`src/rtl/quadra_pipe_ctrl.sv`:
```
// Issue/credit controller for a fixed-latency datapath. Results land in a
// circular buffer; credits keep the buffer from ever overflowing.
module quadra_pipe_ctrl #(
   parameter int WIDTH   = 16,
   parameter int LATENCY = 3,
   parameter int DEPTH   = 4
) (
   input  logic             clk,
   input  logic             rst,
   input  logic             enable_i,
   input  logic             flush_i,
   input  logic             in_valid_i,
   output logic             in_ready_o,
   output logic             issue_o,
   input  logic [WIDTH-1:0] res_i,
   output logic             out_valid_o,
   input  logic             out_ready_i,
   output logic [WIDTH-1:0] out_data_o,
   output logic             busy_o,
   output logic [4:0]       occupancy_o
);

   localparam int              PW        = (DEPTH > 1) ? $clog2(DEPTH) : 1;
   localparam logic [4:0]      DEPTH_C   = 5'(DEPTH);
   localparam logic [4:0]      LAST_WAIT = 5'(LATENCY - 1);
   localparam logic [PW-1:0]   LAST_PTR  = PW'(DEPTH - 1);

   typedef enum logic [1:0] {IDLE, RUN, FLUSH} state_t;

   state_t             state_reg;
   logic [LATENCY-1:0] vld_reg;
   logic [LATENCY-1:0] vld_next;
   logic [PW-1:0]      wr_ptr_reg;
   logic [PW-1:0]      rd_ptr_reg;
   logic [4:0]         fifo_count_reg;
   logic [4:0]         wait_reg;
   logic [4:0]         inflight;
   logic [4:0]         credits;
   logic               push;
   logic               pop;
   logic [WIDTH-1:0]   mem [DEPTH];

   always_comb begin
      inflight = '0;
      for (int i = 0; i < LATENCY; i++) begin
         inflight = inflight + 5'(vld_reg[i]);
      end
   end

   always_comb begin
      vld_next    = '0;
      vld_next[0] = issue_o;
      for (int i = 1; i < LATENCY; i++) begin
         vld_next[i] = vld_reg[i-1];
      end
   end

   // Credits come from registered counts only, so a pop frees its slot a cycle later.
   assign credits     = DEPTH_C - fifo_count_reg - inflight;
   assign in_ready_o  = (state_reg == RUN) && (credits != 5'd0);
   assign issue_o     = in_valid_i && in_ready_o;
   assign push        = vld_reg[LATENCY-1] && (state_reg != FLUSH);
   assign out_valid_o = (fifo_count_reg != 5'd0);
   assign pop         = out_valid_o && out_ready_i;
   assign out_data_o  = mem[rd_ptr_reg];
   assign occupancy_o = fifo_count_reg + inflight;
   assign busy_o      = (state_reg == FLUSH) || (occupancy_o != 5'd0);

   always_ff @(posedge clk or posedge rst) begin
      if (rst) begin
         state_reg      <= IDLE;
         vld_reg        <= '0;
         wr_ptr_reg     <= '0;
         rd_ptr_reg     <= '0;
         fifo_count_reg <= '0;
         wait_reg       <= '0;
      end else if (flush_i) begin
         state_reg      <= FLUSH;
         vld_reg        <= '0;
         wr_ptr_reg     <= '0;
         rd_ptr_reg     <= '0;
         fifo_count_reg <= '0;
         wait_reg       <= '0;
      end else begin
         vld_reg        <= vld_next;
         fifo_count_reg <= fifo_count_reg + 5'(push) - 5'(pop);
         if (push) begin
            wr_ptr_reg <= (wr_ptr_reg == LAST_PTR) ? '0 : wr_ptr_reg + PW'(1);
         end
         if (pop) begin
            rd_ptr_reg <= (rd_ptr_reg == LAST_PTR) ? '0 : rd_ptr_reg + PW'(1);
         end
         case (state_reg)
            IDLE: if (enable_i) state_reg <= RUN;
            RUN:  if (!enable_i) state_reg <= IDLE;
            FLUSH: begin
               if (wait_reg == LAST_WAIT) begin
                  state_reg <= enable_i ? RUN : IDLE;
                  wait_reg  <= '0;
               end else begin
                  wait_reg <= wait_reg + 5'd1;
               end
            end
            default: state_reg <= IDLE;
         endcase
      end
   end

   // Storage has no reset; contents are only observed behind a nonzero count.
   always_ff @(posedge clk) begin
      if (push) begin
         mem[wr_ptr_reg] <= res_i;
      end
   end

   a_no_overflow: assert property (@(posedge clk) disable iff (rst)
      !(push && (fifo_count_reg == DEPTH_C)));

endmodule
```
`config.mk`:
```
export PLATFORM = ihp-sg13g2
export DESIGN_NAME = quadra_pipe_ctrl
export DESIGN_NICKNAME = d
export VERILOG_FILES = /design/src/rtl/quadra_pipe_ctrl.sv
export SDC_FILE = /design/constraint.sdc
export NUM_CORES = 1
export LEC_CHECK = 0
export ABC_AREA = 1
export BUFFER_PORTS_ARGS = -buffer_cell sg13g2_buf_4
export CAP_MARGIN = 10
export CORE_UTILIZATION = 41
export CTS_BUF_LIST = sg13g2_buf_16
export CTS_CLUSTER_SIZE = 7
export DETAILED_ROUTE_END_ITERATION = 10
export PLACE_DENSITY_LB_ADDON = 0.05
export SLEW_MARGIN = 30
export SYNTH_ARGS = -nofsm -noshare
export SYNTH_HDL_FRONTEND = slang
export SYNTH_SLANG_ARGS = --single-unit
```
`constraint.sdc`:
```
create_clock -name clk -period 1.35 [get_ports clk]
set_input_delay 0.27 -clock clk [delete_from_list [all_inputs] [get_ports clk]]
set_output_delay 0.27 -clock clk [all_outputs]
set_load 0.005 [all_outputs]
```
==> results_dict.tcl, run 1 <==
set metrics [dict create \
    rsz0062_at_grt "true" \
    slew_headroom_pct 91.6 \
    fin_setup_tns_ps -1470 \
    crit_slowest_cell "dfrbpq_2" \
    dpl.hpwl_um 10100 \
    ys_ff_latch 83 \
    clk_latency_ps 210 \
    place.gp.congestion 0.471 \
    maxCapViolCount 0 \
    drt_pre_antenna_iters 4 \
    multi_input_area_um2 2810 \
    powerDensity_nw_per_um2 762 \
    drt-total-wl_um 13100 \
    hold_ws_ps 211 \
    seq_area_frac_synth_pct 55.9 \
    crit_chain "nand2b_2 -> a21oi_2 -> and2_1 -> nor2_2 -> nand2_2 -> nand2b_1 -> buf_2 -> xnor2_1 -> nor2_1 -> nand3_1 -> buf_4" \
    chipWidth_um 168 \
    final_common_cell "nand2_1" \
    taps 0 \
    die_h_um 168 \
    finalPower_mw 7.38 \
    holdCritPathClass "input port to flop" \
    worstMarginPinSlew_ps 211 \
    insertedDiodeCount 0 \
    clk_pin_slew_worst_paths_ps 20 \
    clock_sinks 83 \
    finalWorstSetupSlack_ps -299 \
    gr-total-overflow 0 \
    max_stage_delay_ps 180 \
    place_ws_ps -24.8 \
    drive_above_1_share_pct 18.3 \
    ir_worst_vdd_mv 53.8 \
    die_area_um2 28300 \
    drc_errors 0 \
    cp.required_ps 1080 \
    layout.nets 666 \
    routedWlPerCell_um 19.9 \
    setup_viol 6 \
    grt_max_degree 17 \
    h-tree-depth 4 \
    worstPathArrival_ps 1380 \
    routed-wl-metal4_um 139 \
    p_leak_nw 526 \
    io_buffer_count 46 \
    ys_warn_count 1 \
    vias 3454 \
    violations "max-fanout violations, negative setup slack" \
    drv_slew 0 \
    yosysTopAreaCell "dfrbpq_1" \
    register_area_um2 4080 \
    n_fill_cell 959 \
    synth_cell_type_count 25 \
    cts_buffers 17 \
    wl_metal3_um 5820 \
    grt_pass1_vias 3584 \
    mostFrequentLayoutCells "nand2_1 (114), dfrbpq_1 (78), o21ai_1 (75)" \
    period_needed_ps 1650 \
    endpoint_kind "output port" \
    outcome "finished with violations" \
    wl_metal2_um 7110 \
    yosys-top-cells-area "dfrbpq_1 (56%), nand2_1 (12%), o21ai_1 (9.4%), a21oi_1 (5.2%), inv_1 (3.1%)" \
    clock.fmax_mhz 607 \
    tritoncts "done" \
    synth_top_area_share_pct 55.9 \
    synth.avg_cell_area_um2 15.3 \
    grt_usage_pct 6.52 \
    post-route-period-util_pct 122 \
    largest_reg_flops 64 \
    drv_fanout 1 \
    clk_path_buf_depth 2 \
    rows 34 \
    coreArea_um2 17000 \
    critPathMaxFanout 3 \
    top_layer "Metal4" \
    drt_iter0_drc 130 \
    start_util_pct 42.7 \
    cts_hold_buf 0 \
    ant_nets 0 \
    placed_area_um2 8640 \
    fin_area_um2 9690 \
    clockRootBuffer "buf_16" \
    hold_viol 0 \
    syn_to_final_growth_pct 33.2 \
    netlist_instances 475 \
    vias_per_cell 5.27 \
    final.setup_skew_ps 3.71 \
    grt_antenna_before_repair 0 \
    reg2reg_slack_ps 10 \
    synth_area_um2 7270 \
    grt_pass1_wl_um 21300 \
    crit_type "flop to output port" \
    io_pins 47 \
    startpoint_type "flop" \
]
-- repair_timing --
action,CTS,global route
setup buffers,5,10
pin swaps,2,9
resized for setup,9,25
setup endpoints to repair,16,33
-- layer usage --
layer | vias up | GRT usage (%)
Metal5 | - | 0
Metal4 | 0 | 0
Metal3 | 39 | 10.4
Metal2 | 1500 | 16.3
Metal1 | 1915 | -
-- cell type report --
cell class	instances	area share (%)
sequential	83	42.1
multi-input combinational	321	29.0
timing repair buffer	113	12.9
clock buffer	17	7.96
tie	64	4.79
inverter	44	2.62
clock inverter	13	0.730
-- cells in the mapped netlist, drive strengths merged --
cell / instances
nor2: 23
o21ai: 75
nor3: 9
nor2b: 7
dfrbpq: 83
tiehi: 1
and2: 2
nand2: 124
buf: 26
nand3b: 1
xor2: 2
xnor2: 4
a21oi: 43
nor4: 1
nand3: 8
a22oi: 16
inv: 44
nand2b: 3
nand4: 1
and3: 2
-- report_power, final --
| part | internal (mW) | switching [mW] | total [mW] |
|---|---|---|---|
| Clock | 1.84 | 0.808 | 2.65 |
| Sequential | 3.24 | 0.0692 | 3.31 |
| Combinational | 0.673 | 0.749 | 1.42 |
| Total | 5.76 | 1.63 | 7.38 |
-- worst paths after layout --
path,from,endpoint,cells after the start
max,vld_reg[2],busy_o,11
min,flush_i,wait_reg[3],2
max reg2reg,vld_reg[2],vld_reg[0],14
min reg2reg,wait_reg[4],wait_reg[4],1
max in group asynchronous,rst,fifo_count_reg[4],3
min in group asynchronous,rst,rd_ptr_reg[0],2
-- stage by stage --
step / utilization, % / cells
global placement: 50.7 / 613
floorplan: - / 538
CTS: 56.0 / 646
finish: 56.9 / 655
global route: 56.9 / 655
detailed placement: 50.7 / 613
-- critical path: cells and delay by family (launching register included) --
| family | cells | cell delay (ps) |
|---|---|---|
| buffers and inverters | 2 | 190 |
| XOR/XNOR | 1 | 100 |
| AO/OA/AOI/OAI | 1 | 100 |
| flip-flops | 1 | 180 |
| AND/OR/NAND/NOR | 7 | 590 |
-- cells by family (layout without fill, tap and decap cells) --
family	Yosys count	after routing	synth area share, %
simple gates	181	181	19.5
compound gates	134	134	17.2
flops	83	83	55.9
buf+inv	70	187	6.16
xor+xnor	6	6	1.20
other cells	1	64	0.0998
Note: power is estimated with default switching activity, not from simulation.
==> inputs of run 2 (changes only) <==
- ABC_AREA: 1 -> not set
==> run 2 against run 1 <==
Against the previous run:
- the run still ends with max-fanout violations, negative setup slack unresolved
- global-route usage is 0.72 points lower
- hold slack lost 4.6 ps
- final cell count down 29%
- core utilization down 2.9 points
- via count fell by 24%
- count of clock-buffer cells in the layout unchanged
- largest cell class unchanged
- first-iteration DRC count fell by 3.1%
- sequential share of layout area is 0.68 points higher
- total power shrank 1.9%
- synthesized area increased by 1.4%
==> results_dict.tcl, run 2 <==
set metrics [dict create \
    worstPathArrival_ps 1190 \
    p_sw_mw 1.30 \
    coreArea_um2 17700 \
    clock.fmax_mhz 686 \
    p_leak_nw 585 \
    power_frac_seq_pct 49.2 \
    dpl.hpwl_um 8750 \
    maxCapViolCount 0 \
    hold_viol 0 \
    powerDensity_nw_per_um2 760 \
    multi_input_area_um2 2980 \
    drt-total-wl_um 11700 \
    fin_util_pct 54.0 \
    hold_ws_ps 206 \
    vias_per_cell 5.61 \
    drive_above_1_share_pct 22.6 \
    worstMarginPinSlew_ps 359 \
    hold_path_depth 2 \
    internal_power_mw 5.94 \
    vias 2624 \
    die_h_um 169 \
    ys_top_cells_by_count "dfrbpq_1 (83), mux2_1 (58), nor2_1 (18), mux4_1 (16), a21oi_1 (13)" \
    grt_antenna_before_repair 0 \
    io_buffer_count 46 \
    rows 35 \
    final_common_cell "dfrbpq_1" \
    stdcell_count 468 \
    die_area_um2 28600 \
    reg2reg_depth 13 \
    register_area_um2 4080 \
    sw_frac_of_total_pct 18.0 \
    h-tree-depth 4 \
    synth_area_um2 7370 \
    holdCritPathClass "input port to flop" \
    rsz0062_at_grt "true" \
    drc_errors 0 \
    outcome "finished with violations" \
    placedCellCount 430 \
    ys_ff_latch 83 \
    grt_max_degree 17 \
    synth.avg_cell_area_um2 24.3 \
    syn_to_final_growth_pct 29.3 \
    final.setup_skew_ps 14.6 \
    clk_path_buf_depth 2 \
    wl_metal2_um 6530 \
    startpoint_type "flop" \
    cts_buffers 17 \
    drv_fanout 1 \
    ant_nets 0 \
    cts_hold_buf 0 \
    wl_metal3_um 5100 \
    finalWorstSetupSlack_ps -108 \
    chipWidth_um 169 \
    yosysTopAreaCell "dfrbpq_1" \
    reg2reg_slack_ps -110 \
    routed-wl-metal4_um 89 \
    critPathMaxFanout 5 \
    synth_cell_type_count 38 \
    place_ws_ps 57.9 \
    yosys-top-cells-area "dfrbpq_1 (55%), mux2_1 (14%), mux4_1 (8.3%), xnor2_1 (2.2%), mux2_2 (1.9%)" \
    clkPwrFrac_pct 36.5 \
    io_pins 47 \
    largest_reg_flops 64 \
    clockRootBuffer "buf_16" \
    drv_slew 0 \
    n_fill_cell 919 \
    ir_worst_vdd_mv 14.9 \
    drt_iter0_drc 126 \
    clk_latency_ps 220 \
    clk_pin_slew_worst_paths_ps 20 \
    seq_area_frac_synth_pct 55.1 \
    mostFrequentLayoutCells "dfrbpq_1 (78), tiehi (64), mux2_1 (58)" \
    ys_warn_count 1 \
    routedWlPerCell_um 25.0 \
    period_needed_ps 1460 \
    netlist_instances 303 \
    grt_usage_pct 5.80 \
    r2r-start "vld_reg[1]" \
    drt_pre_antenna_iters 6 \
    slew_headroom_pct 85.7 \
    r2r_end "vld_reg[0]" \
    violations "max-fanout violations, negative setup slack" \
    synth_flop_cell "dfrbpq_1" \
    hold_start "flush_i" \
    grt_pass1_vias 2813 \
    gr-total-overflow 0 \
    setup_viol 7 \
    taps 0 \
    clock_sinks 83 \
    yosysMostFrequentCell "dfrbpq_1" \
    grt_pass1_wl_um 18500 \
    cp.required_ps 1080 \
    comb_power_share_pct 14.3 \
    min_to "fifo_count_reg[3]" \
    place.gp.congestion 0.478 \
    post-route-period-util_pct 108 \
    insertedDiodeCount 0 \
    synth_top_area_share_pct 55.1 \
    endpoint_kind "output port" \
    tritoncts "done" \
    crit_type "flop to output port" \
    layout.nets 479 \
    start_util_pct 41.8 \
]
==> run 2: cell count changes after synthesis, sizes merged, moves of 5 or more <==
cell / delta
a21oi: -30
nor3: -5
o21ai: -69
buf: -8
a22oi: -14
mux2: +65
mux4: +16
nand2: -118
a221oi: +6
xnor2: +7
inv: -35
==> run 2: cell type report <==
type                    count  area share [%]
clock buffers              17            8.09
flip-flops and latches     83            42.7
repair buffers             90            11.7
inverters                   9           0.533
clock inverters            13           0.742
multi-input cells         192            31.3
tie cells                  64            4.87
==> run 2: metal layers <==
metal	track usage (%)	part of all wire (%)
Metal3	8.84	43
Metal5	0	0.0085
Metal4	0	0.76
Metal2	15.1	56
==> run 2: what timing repair did <==
action | in CTS | in global routing
endpoints found under the hold margin | 0 | 0
setup buffers | 1 | 7
gates resized for setup | 9 | 5
pin swaps | 8 | 3
setup endpoints to repair | 7 | 7
cloned | 0 | 0
==> run 2: power groups by stage <==
stage                     logic (mW)  clock network (mW)  registers [mW]
after floorplan                0.641                   0            3.55
after global placement         0.987                   0            3.58
after detailed placement       0.988                   0            3.59
after CTS                      0.999                2.69            3.57
after global routing            1.14                2.79            3.58
final                           1.04                2.64            3.56
==> run 2: worst max-delay path, cell delays in order, from the launching register on <==
cell      delay, ps
dfrbpq_2        190
buf_2           100
nor3_1          150
a21oi_1         110
o21ai_1          70
nand3_1         140
a21oi_1         110
buf_4           110
==> run 2: cells by family after synthesis <==
| group | Yosys count | share of synthesized area [%] |
|---|---|---|
| flops | 83 | 55.1 |
| mux | 81 | 24.4 |
| simple gates | 66 | 8.49 |
| compound gates | 28 | 3.99 |
| buf+inv | 27 | 4.50 |
| xor+xnor | 17 | 3.35 |
| other cells | 1 | 0.0984 |
==> run 2: per-stage QoR <==
stage | setup TNS (ps) | area [um^2] | power [mW]
4_1_cts | -528 | 9470 | 7.25
5_1_grt | -1120 | 9540 | 7.51
3_5_place_dp | 0 | 8590 | 4.57
2_1_floorplan | 0 | 7830 | 4.19
3_3_place_gp | 0 | 8590 | 4.57
6_report | -499 | 9540 | 7.25
==> run 2: worst max-delay path by stage <==
stage                                  from  slack, ps         end  cells past startpoint
after floorplan                  vld_reg[1]        200      busy_o                      5
after global placement           vld_reg[2]        110      busy_o                      6
after detailed placement         vld_reg[2]         60      busy_o                      6
after CTS                 fifo_count_reg[0]       -120     issue_o                      6
after global routing      fifo_count_reg[0]       -210  vld_reg[0]                     12
final                            vld_reg[1]       -110     issue_o                      7
==> inputs of run 3 (changes only) <==
- CORE_ASPECT_RATIO: not set -> 0.8
==> run 3 against run 2 <==
Against the previous run:
- critical path type unchanged
- first-iteration DRC count rose by 0.79%
- largest cell class unchanged
- critical path depth did not move
- the flow still finishes with violations (max-fanout violations, negative setup slack)
- total power rose by 0.18%
- global-route usage rose by 0.24 points
==> results_dict.tcl, run 3 (synthesis results as in run 2) <==
set metrics [dict create \
    outcome "finished with violations" \
    violations "max-fanout violations, negative setup slack" \
    insertedDiodeCount 0 \
    stdcell_count 469 \
    drv_fanout 1 \
    wl_metal3_um 5720 \
    powerDensity_nw_per_um2 760 \
    wl_metal2_um 6210 \
    vias 2673 \
    drt_pre_antenna_iters 4 \
    endpoint_kind "output port" \
    rows 31 \
    finalWorstSetupSlack_ps -166 \
    comb_power_share_pct 14.3 \
    start_util_pct 42.2 \
    fin_area_um2 9550 \
    cts_hold_buf 0 \
    sw_frac_of_total_pct 18.0 \
    largest_reg_flops 64 \
    hold_viol 0 \
    rsz0062_at_grt "true" \
    power_frac_seq_pct 49.3 \
    cts_buffers 17 \
    clockRootBuffer "buf_16" \
    crit_type "flop to output port" \
    place.gp.congestion 0.481 \
    clock_sinks 83 \
    register_area_um2 4080 \
    grt_pass1_vias 2949 \
    grt_max_degree 17 \
    taps 0 \
    setup_viol 7 \
    io_pins 47 \
    die_h_um 155 \
    grt_usage_pct 6.05 \
    mostFrequentLayoutCells "dfrbpq_1 (78), tiehi (64), mux2_1 (58)" \
    holdCritPathClass "input port to flop" \
    io_buffer_count 46 \
    h-tree-depth 4 \
    clock.fmax_mhz 660 \
    drt_iter0_drc 127 \
    fin_setup_tns_ps -877 \
    coreArea_um2 17500 \
    internal_power_mw 5.95 \
    cp.required_ps 1080 \
    ant_nets 0 \
    placedCellCount 426 \
    layout.nets 480 \
    final.setup_skew_ps 10.9 \
    vias_per_cell 5.70 \
    gr-total-overflow 0 \
    grt_antenna_before_repair 0 \
    clk_pin_slew_worst_paths_ps 20 \
    n_fill_cell 921 \
    startpoint_type "flop" \
    worstPathArrival_ps 1250 \
    maxCapViolCount 0 \
    final_common_cell "dfrbpq_1" \
    multi_input_area_um2 3000 \
    drc_errors 0 \
    tritoncts "done" \
    post-route-period-util_pct 112 \
    drv_slew 0 \
    slew_headroom_pct 84.6 \
    clkPwrFrac_pct 36.4 \
    dpl.hpwl_um 8640 \
    routed-wl-metal4_um 24 \
    clk_path_buf_depth 2 \
    routedWlPerCell_um 25.5 \
    die_area_um2 28700 \
    period_needed_ps 1520 \
    chipWidth_um 185 \
    drt-total-wl_um 12000 \
    p_leak_nw 570 \
    p_sw_mw 1.31 \
    grt_pass1_wl_um 19200 \
    critPathMaxFanout 4 \
    drive_above_1_share_pct 22.2 \
    hold_ws_ps 207 \
    placed_area_um2 8520 \
    clk_latency_ps 220 \
    worstMarginPinSlew_ps 387 \
    syn_to_final_growth_pct 29.5 \
    ir_worst_vdd_mv 6.52 \
]
-- run 3: cell type report --
class	count	share of cell area, %
Clock inverter	13	0.741
Clock buffer	17	8.07
Tie cell	64	4.86
Inverter	9	0.532
Sequential cell	83	42.7
Timing Repair Buffer	91	11.8
Multi-Input combinational cell	192	31.4
-- run 3: stage by stage --
| step | setup WS, ps | utilization (%) | total power, mW |
|---|---|---|---|
| after floorplan | 202 | - | 4.19 |
| after global placement | 43.8 | 48.7 | 4.55 |
| after detailed placement | -7.46 | 48.7 | 4.55 |
| after CTS | -192 | 54.1 | 7.29 |
| after global routing | -240 | 54.6 | 7.53 |
| final | -166 | 54.6 | 7.26 |
-- run 3: timing repair --
action,4_1_cts,5_1_grt
setup endpoints to repair,7,16
resized for setup,6,13
setup buffers,10,7
pin swaps,8,8
-- run 3: path summary, 6_finish.rpt --
check | to | from | cells after the start | slack, ps
setup reg to reg | vld_reg[0] | fifo_count_reg[0] | 9 | 60
min in group asynchronous | fifo_count_reg[3] | rst | 2 | 420
max in group asynchronous | wait_reg[2] | rst | 3 | 630
hold / removal | fifo_count_reg[3] | flush_i | 2 | 210
setup / recovery | in_ready_o | fifo_count_reg[0] | 7 | -170
hold reg to reg | mem[0][13] | mem[0][13] | 1 | 310
-- run 3: per-layer routing --
metal / track usage, % / up-vias / part of all wire, %
Metal2: 14.5 / 1224 / 52
Metal1: - / 1437 / -
Metal4: 0 / 0 / 0.20
Metal5: 0 / - / 0
Metal3: 10.1 / 12 / 48
-- run 3: critical path: stages, from the launching register on --
cell	delay (ps)
dfrbpq_2	200
or2_1	140
a221oi_1	220
nand3b_1	130
nand3_1	80
buf_4	100
a21oi_2	70
buf_4	100
-- run 3: power by group through the flow --
stage,sequential [mW],clock (mW),combinational [mW]
2_1_floorplan,3.55,0,0.641
3_3_place_gp,3.59,0,0.959
3_5_place_dp,3.59,0,0.959
4_1_cts,3.57,2.70,1.02
5_1_grt,3.59,2.80,1.13
6_report,3.58,2.64,1.04
